<file path="config.mk">
export PLATFORM = asap7
export DESIGN_NAME = qsp_seq_ctrl
export DESIGN_NICKNAME = d
export VERILOG_FILES = /design/src/rtl/qsp_seq_ctrl.sv
export SDC_FILE = /design/constraint.sdc
export NUM_CORES = 1
export LEC_CHECK = 0
export BUFFER_PORTS_ARGS = -buffer_cell BUFx2_ASAP7_75t_R
export CAP_MARGIN = 20
export CORE_UTILIZATION = 50
export CORNER = TC
export CTS_BUF_LIST = BUFx4_ASAP7_75t_R BUFx8_ASAP7_75t_R
export DETAILED_ROUTE_END_ITERATION = 16
export GPL_TIMING_DRIVEN = 0
export PLACE_DENSITY = 0.82
export SYNTH_ARGS = -nofsm -noshare
export SYNTH_HDL_FRONTEND = slang
export SYNTH_SLANG_ARGS = --single-unit
</file>
<file path="constraint.sdc">
# times in ps, capacitances in fF
create_clock -name clk -period 530 [get_ports clk]
set_clock_uncertainty 10 [all_clocks]
set_input_delay 0 -clock clk [delete_from_list [all_inputs] [get_ports clk]]
set_output_delay 0 -clock clk [all_outputs]
set_load 2 [all_outputs]
</file>
<file path="src/rtl/qsp_seq_ctrl.sv">
// rtl/qsp_seq_ctrl.sv - QSP scalar sequencer: PC, fetch, control-op execution and ALU issue gating
package qsp_seq_pkg;
    typedef enum logic [4:0] {
        OP_NOP       = 5'd0,
        OP_ADD_IMM   = 5'd1,
        OP_ADD_REG   = 5'd2,
        OP_SUB_IMM   = 5'd3,
        OP_SUB_REG   = 5'd4,
        OP_SHL_IMM   = 5'd5,
        OP_SHL_REG   = 5'd6,
        OP_SHR_IMM   = 5'd7,
        OP_SHR_REG   = 5'd8,
        OP_CMP_IMM   = 5'd9,
        OP_CMP_REG   = 5'd10,
        OP_MOV_IMM   = 5'd11,
        OP_MOV_REG   = 5'd12,
        OP_LCSET_IMM = 5'd13,
        OP_LCSET_REG = 5'd14,
        OP_LOOP      = 5'd15,
        OP_BRANCH    = 5'd16,
        OP_HALT      = 5'd17,
        OP_YIELD     = 5'd18
    } op_t;
endpackage

module qsp_seq_ctrl
    import qsp_seq_pkg::*;
#(
    parameter int                     PC_WIDTH   = 10,
    parameter int                     LC_WIDTH   = 18,
    parameter int                     DATA_WIDTH = 32,
    parameter logic [PC_WIDTH-1:0]    RESET_PC   = '0
) (
    input  logic                  clk,
    input  logic                  rst_n,
    input  logic                  start_i,
    input  logic [PC_WIDTH-1:0]   start_pc_i,
    input  logic                  resume_i,
    output logic                  imem_req_o,
    output logic [PC_WIDTH-1:0]   imem_addr_o,
    input  logic [31:0]           imem_rdata_i,
    output logic [31:0]           instr_o,
    input  op_t                   op_i,
    input  logic [DATA_WIDTH-1:0] imm_ext_i,
    input  logic                  illegal_i,
    input  logic [DATA_WIDTH-1:0] rs1_data_i,
    output logic                  issue_o,
    output logic [PC_WIDTH-1:0]   pc_o,
    output logic [LC_WIDTH-1:0]   loop_count_o,
    output logic                  busy_o,
    output logic                  halted_o,
    output logic                  yielded_o,
    output logic                  fault_o
);

    typedef enum logic [2:0] {
        S_IDLE    = 3'd0,
        S_FETCH   = 3'd1,
        S_EXEC    = 3'd2,
        S_HALTED  = 3'd3,
        S_YIELDED = 3'd4,
        S_FAULT   = 3'd5
    } state_t;

    state_t              r_state;
    logic [PC_WIDTH-1:0] r_pc;
    logic [LC_WIDTH-1:0] r_lc;

    logic                w_exec;
    logic                w_alu_op;
    logic [PC_WIDTH-1:0] w_pc_inc;
    logic [PC_WIDTH-1:0] w_pc_rel;
    logic                w_unused_imm;

    assign w_exec       = (r_state == S_EXEC);
    assign w_pc_inc     = r_pc + PC_WIDTH'(1);
    assign w_pc_rel     = r_pc + imm_ext_i[PC_WIDTH-1:0];
    assign w_unused_imm = ^imm_ext_i[DATA_WIDTH-1:LC_WIDTH];

    always_comb begin
        w_alu_op = 1'b0;
        case (op_i)
            OP_ADD_IMM, OP_ADD_REG, OP_SUB_IMM, OP_SUB_REG,
            OP_SHL_IMM, OP_SHL_REG, OP_SHR_IMM, OP_SHR_REG,
            OP_CMP_IMM, OP_CMP_REG, OP_MOV_IMM, OP_MOV_REG: w_alu_op = 1'b1;
            default:                                        w_alu_op = 1'b0;
        endcase
    end

    // Issue is purely a function of the EXEC state, so an async reset kills it instantly.
    assign issue_o      = w_exec && !illegal_i && w_alu_op;
    assign instr_o      = w_exec ? imem_rdata_i : 32'd0;
    assign imem_req_o   = (r_state == S_FETCH);
    assign imem_addr_o  = r_pc;
    assign pc_o         = r_pc;
    assign loop_count_o = r_lc;
    assign busy_o       = (r_state == S_FETCH) || w_exec;
    assign halted_o     = (r_state == S_HALTED);
    assign yielded_o    = (r_state == S_YIELDED);
    assign fault_o      = (r_state == S_FAULT);

    always_ff @(posedge clk or negedge rst_n) begin
        if (!rst_n) begin
            r_state <= S_IDLE;
            r_pc    <= RESET_PC;
            r_lc    <= '0;
        end else begin
            case (r_state)
                S_IDLE, S_HALTED, S_FAULT: begin
                    if (start_i) begin
                        r_pc    <= start_pc_i;
                        r_lc    <= '0;
                        r_state <= S_FETCH;
                    end
                end
                S_FETCH: r_state <= S_EXEC;
                S_EXEC: begin
                    if (illegal_i) begin
                        r_state <= S_FAULT;
                    end else begin
                        r_state <= S_FETCH;
                        r_pc    <= w_pc_inc;
                        case (op_i)
                            OP_LCSET_IMM: r_lc <= imm_ext_i[LC_WIDTH-1:0];
                            OP_LCSET_REG: r_lc <= rs1_data_i[LC_WIDTH-1:0];
                            OP_LOOP: begin
                                if (r_lc != '0) begin
                                    r_lc <= r_lc - LC_WIDTH'(1);
                                    r_pc <= w_pc_rel;
                                end
                            end
                            OP_BRANCH: begin
                                if (rs1_data_i != '0) r_pc <= w_pc_rel;
                            end
                            OP_HALT: begin
                                r_pc    <= r_pc;
                                r_state <= S_HALTED;
                            end
                            OP_YIELD: r_state <= S_YIELDED;
                            default: ;
                        endcase
                    end
                end
                S_YIELDED: begin
                    if (resume_i) r_state <= S_FETCH;
                end
                default: r_state <= S_IDLE;
            endcase
        end
    end

endmodule

</file>
==> results.json, run 1 <==
{
  "min_path_type": "primary input to flip-flop",
  "maxSlewViolCount": 0,
  "required_ps": 559,
  "max_cap_violations": 0,
  "cp-start-kind": "flip-flop",
  "dieArea_um2": 150.4,
  "dp.cells": 733,
  "endpoint_kind": "flip-flop",
  "die_h_um": 12.27,
  "tns_ps": 0,
  "final_cells": 791,
  "hpwlAfterDp_mm": 1.235,
  "criticalPathCategory": "flip-flop to flip-flop",
  "h-tree-depth": 2,
  "synth_cell_type_count": 37,
  "cts_resized": 0,
  "rsz0062_at_grt": "false",
  "syn_to_final_growth_pct": 39.26,
  "root_buffer": "BUFx4",
  "ys_ff_latch": 31,
  "postSynthCellCount": 454,
  "rows": 37,
  "synth-warning-count": 1,
  "cts_setup_buffers": 0,
  "synth_top_flop_cell": "DFFASRHQNx1",
  "grt-ovfl-total": 0,
  "ant_nets": 0,
  "hold_viol": 0,
  "grt_max_degree": 32,
  "wl_m2_um": 469,
  "start_util_pct": 51.68,
  "r2r-start": "imem_addr_o[0]",
  "viasPerCell": 6.910,
  "core_um2": 102.0,
  "cp-endpoint": "imem_addr_o[8]",
  "via_count": 5466,
  "numCtsBuffers": 5,
  "whs_path_depth": 4,
  "ys_seq_area_share_pct": 22.30,
  "grt_pass1_vias": 5327,
  "report.final.setup_viol": 0,
  "first_pass_iters": 4,
  "synth_area_um2": 52.69,
  "drive_above_1_share_pct": 56.07,
  "wl_m3_um": 779,
  "synth_top_area_share_pct": 22.30,
  "gp_congestion": 0.5553,
  "crit_start": "imem_addr_o[0]",
  "synth_common_cells": "INVx1, AND2x2, AO21x1, BUFx2, DFFASRHQNx1",
  "fmax_ghz": 2.226,
  "clk_path_buf_depth": 2,
  "insertion_delay_ps": 56,
  "antennaDiodeCount": 0,
  "wl_mm": 1.563,
  "post-route-min-period_ps": 449.2,
  "avgSynthCellArea_um2": 0.1161,
  "synth_top_area_cell": "DFFASRHQNx1",
  "leakagePower_nw": 61.09,
  "r2r_end": "imem_addr_o[8]",
  "route.detailed.drc": 0,
  "final.period_utilization_pct": 84.75,
  "reg2reg_slack_ps": 81,
  "setup_ws_ps": 80.81,
  "drt_iter0_drc": 105,
  "status": "finished clean",
  "cp_max_fo": 6,
  "synth.area.top_cells": "DFFASRHQNx1, AND2x2, AO21x1",
  "peakVddDrop_uv": 5323,
  "port_buffers": 175,
  "cts_tree": "built",
  "clk_transition_reported_paths_ps": 23,
  "highest_layer": "M5",
  "routedWlPerCell_um": 1.976,
  "final_net_count": 833,
  "worst_pin_slew_ps": 153.3,
  "grt_usage_pct": 12.38,
  "grt_pass1_wl_mm": 2.447,
  "cts_sinks": 31,
  "worstPathArrival_ps": 478,
  "yosysMostFrequentCell": "INVx1",
  "worst_r2r_path_depth": 12,
  "slew_headroom_pct": 52.10,
  "ios": 192,
  "dp_slack_ps": 105.8,
  "finalPower_w": 0.0008734,
  "die_w_um": 12.27,
  "final_core_util_pct": 71.97,
  "async_flop_share_pct": 100.0,
  "powerDensity_nw_per_um2": 11900,
  "wl_m4_um": 192
}
[logic make-up (layout without fill, tap and decap cells)]
kind of cell             after synthesis  count (layout)  share of synthesized area [%]
flip-flops                            31              31                          22.30
AO/OA/AOI/OAI                        116             116                          24.57
buffers and inverters                 90             323                          9.878
adder cells (fa/ha/maj)                7               7                          1.882
AND/OR/NAND/NOR                      183             183                          33.29
other                                  1              31                        0.08301
XOR/XNOR                              26              26                          7.997
[critical path, cell delays in order, from the launching register on]
cell,delay (ps)
DFFASRHQNx1,81
INVx1,30
AND2x2,30
FAx1,28
INVx1,17
MAJx2,32
AO221x1,38
AND4x1,22
OR3x1,31
XNOR2x2,32
OR5x1,22
AND5x1,38
BUFx2,20
[routing by layer]
| layer | track usage (%) | up-vias |
|---|---|---|
| M7 | 0 | - |
| M6 | 0 | 0 |
| M5 | 5.250 | 0 |
| M4 | 2.978 | 141 |
| M3 | 27.04 | 470 |
| M2 | 24.81 | 2801 |
| M1 | - | 2054 |
[through the flow]
step           cell area, um^2  hold slack (ps)
6_report                 73.38           0.4272
2_1_floorplan            54.00           -31.16
5_1_grt                  73.38           0.4940
3_3_place_gp             68.92            15.46
3_5_place_dp             68.92            15.75
4_1_cts                  73.38           0.3671
[how the worst min path moves through the flow]
stage | start | to | slack (ps)
after global placement | start_pc_i[0] | imem_addr_o[0] | 15
after CTS | start_pc_i[3] | imem_addr_o[3] | 0.4
final | start_pc_i[3] | imem_addr_o[3] | 0.4
after global routing | start_pc_i[3] | imem_addr_o[3] | 0.5
after floorplan | rst_n | imem_addr_o[0] | -31
after detailed placement | start_pc_i[0] | imem_addr_o[0] | 16
[state kept, by name (all words and copies together) (netlist names)]
register / count
loop_count_o: 18
imem_addr_o: 10
r_state: 3
[where the power goes]
group / switching (W) / leakage [nW] / internal, W
clock network: 0.0000262 / 0.964 / 0.0000246
logic: 0.000323 / 55.1 / 0.000365
registers: 0.0000382 / 4.99 / 0.0000966
total: 0.000387 / 61.1 / 0.000486
[what timing repair did]
item | 4_1_cts | 5_1_grt
hold endpoints to repair | 55 | 0
hold buffers | 50 | 0
setup endpoints to repair | 0 | 0
[cell usage in the layout (no fill, tap or decap), types with 10 or more instances in the layout]
cell and instances:
TIEHIx1 31, AND3x1 22, AOI21x1 11, OA21x2 10
DFFASRHQNx1 31, INVx1 52, OA211x2 27, BUFx2 258
NAND2x1 29, XNOR2x2 20, AO21x1 38, OR3x1 19
NOR2x1 18, AND2x2 51
[layout make-up]
| cell class | instances | area [um^2] |
|---|---|---|
| Multi-Input combinational cell | 332 | 35.69 |
| Fill cell | 567 | 28.58 |
| Timing Repair Buffer | 225 | 16.40 |
| Sequential cell | 31 | 11.75 |
| Buffer | 37 | 2.872 |
| Inverter | 53 | 2.333 |
| Tap cell | 74 | 2.158 |
| Tie cell | 31 | 1.356 |
| Clock buffer | 6 | 0.6853 |
| Clock inverter | 2 | 0.1312 |
No activity file was read; power rests on OpenSTA's default activity.
==> inputs of run 2 (changes only) <==
==> constraint.sdc (replaced) <==
# times in ps, capacitances in fF
create_clock -name clk -period 450 [get_ports clk]
set_clock_uncertainty 10 [all_clocks]
set_input_delay 0 -clock clk [delete_from_list [all_inputs] [get_ports clk]]
set_output_delay 0 -clock clk [all_outputs]
set_load 2 [all_outputs]
==> run 2 against run 1 <==
  * Flip-flop and latch count stayed put
  * Die area unchanged
  * Wire length up 0.45%
  * Worst hold slack better by 0.60 ps
  * Critical path type unchanged
  * Largest cell class unchanged
  * Highest routed layer unchanged
==> results.json, run 2 (synthesis gave the netlist of run 1 again) <==
{
  "status": "finished clean",
  "endpoint_kind": "flip-flop",
  "die_w_um": 12.27,
  "max_cap_violations": 0,
  "start_util_pct": 51.68,
  "criticalPathCategory": "flip-flop to flip-flop",
  "leakagePower_nw": 61.45,
  "die_h_um": 12.27,
  "drive_above_1_share_pct": 56.39,
  "slowest_stage": "DFFASRHQNx1",
  "required_ps": 478,
  "grt_pass1_wl_mm": 2.447,
  "fmax_ghz": 2.310,
  "core_um2": 102.0,
  "grt_usage_pct": 12.38,
  "drt_iter0_drc": 160,
  "m2_usage_pct": 24.81,
  "clk_path_buf_depth": 2,
  "rsz0062_at_grt": "false",
  "syn_to_final_growth_pct": 39.79,
  "setup_ws_ps": 17.08,
  "final_net_count": 836,
  "cp_max_fo": 6,
  "path_cells": "INVx1, FAx1, INVx1, MAJx2, AO221x1, AND4x1, OR3x1, XNOR2x2, OR5x1, AND5x1, BUFx2",
  "dp_slack_ps": 25.78,
  "wl_mm": 1.570,
  "cts_tree": "built",
  "insertion_delay_ps": 56,
  "hpwlAfterDp_mm": 1.235,
  "final.period_utilization_pct": 96.20,
  "worstPathArrival_ps": 461,
  "via_count": 5512,
  "routedWlPerCell_um": 1.977,
  "wl_m2_um": 470,
  "wl_m4_um": 197,
  "rows": 37,
  "whs_ps": 1.031,
  "h-tree-depth": 2,
  "dieArea_um2": 150.4,
  "root_buffer": "BUFx4",
  "final_cell_mix": "BUFx2, INVx1, AND2x2",
  "worst_pin_slew_ps": 146.2,
  "report.final.setup_viol": 0,
  "use_m3_pct": 27.04,
  "peakVddDrop_uv": 6283,
  "hold_viol": 0,
  "wl_m3_um": 781,
  "slew_headroom_pct": 54.31,
  "cts_sinks": 31,
  "cp-start-kind": "flip-flop",
  "antennaDiodeCount": 0,
  "grt.busiest_layer": "M3",
  "final_common_cell": "BUFx2",
  "grt_max_degree": 32,
  "ios": 192,
  "viasPerCell": 6.942,
  "powerDensity_nw_per_um2": 14060,
  "largest_reg_flops": 18,
  "port_buffers": 175,
  "critical-path-max-stage-delay_ps": 79,
  "gp_congestion": 0.5553,
  "maxSlewViolCount": 0,
  "final_core_util_pct": 72.24,
  "first_pass_iters": 4,
  "grt_pass1_vias": 5327,
  "tns_ps": 0,
  "fillers": 562,
  "min_path_type": "primary input to flip-flop",
  "grt-ovfl-total": 0,
  "cpMostUsedCell": "INVx1",
  "use_m4_pct": 2.978,
  "finalPower_w": 0.001036,
  "ant_nets": 0,
  "clk_transition_reported_paths_ps": 23,
  "numCtsBuffers": 5,
  "post-route-min-period_ps": 432.9,
  "route.detailed.drc": 0
}
run 2: power breakdown:
part,internal [W],total [W],switching [W],leakage (nW)
Sequential,0.000114,0.000158,0.0000447,4.99
Combinational,0.000435,0.000818,0.000383,55.5
Clock,0.0000289,0.0000597,0.0000308,0.964
run 2: cell type report:
cell class	instances	area (um^2)	share of cell area, %
well taps	74	2.158	2.930
flip-flops and latches	31	11.75	15.95
plain buffers	37	2.872	3.899
multi-input cells	332	35.69	48.46
tie cells	31	1.356	1.841
clock buffers	6	0.6853	0.9303
clock inverters	2	0.1312	0.1781
inverters	53	2.347	3.187
repair buffers	228	16.66	22.62
run 2: critical path, delay by kind of cell, from the launching register on:
family | cells | cell delay (ps)
AND/OR/NAND/NOR | 4 | 113
buffers and inverters | 3 | 72
adder cells (fa/ha/maj) | 2 | 69
XOR/XNOR | 1 | 32
flip-flops | 1 | 79
AO/OA/AOI/OAI | 1 | 38
run 2: path summary, 6_finish.rpt:
| kind | from | to | slack, ps | depth (start not counted) |
|---|---|---|---|---|
| hold / removal | rs1_data_i[13] | loop_count_o[13] | 1 | 6 |
| setup reg to reg | imem_addr_o[1] | imem_addr_o[8] | 17 | 11 |
| setup / recovery | imem_addr_o[1] | imem_addr_o[8] | 17 | 11 |
| hold reg to reg | loop_count_o[16] | loop_count_o[16] | 54 | 1 |
| max in group asynchronous | rst_n | imem_addr_o[7] | 394 | 4 |
| min in group asynchronous | rst_n | loop_count_o[11] | 2 | 4 |
run 2: metal layers:
metal,vias to the layer above,part of all wire (%)
M1,2062,-
M2,2788,30
M3,519,50
M4,143,13
M5,0,7.6
M6,0,0
M7,-,0
run 2: repair_timing:
action / 4_1_cts / 5_1_grt
hold buffers: 50 / 0
endpoints found under the setup margin: 0 / 1
hold endpoints to repair: 55 / 0
gates resized for setup: 0 / 1
setup buffers: 0 / 3
run 2: stage by stage:
| step | std cells | cell area, um^2 |
|---|---|---|
| after floorplan | 484 | 54.00 |
| after global placement | 733 | 68.92 |
| after detailed placement | 733 | 68.92 |
| after CTS | 791 | 73.38 |
| after global routing | 794 | 73.66 |
| final | 794 | 73.66 |
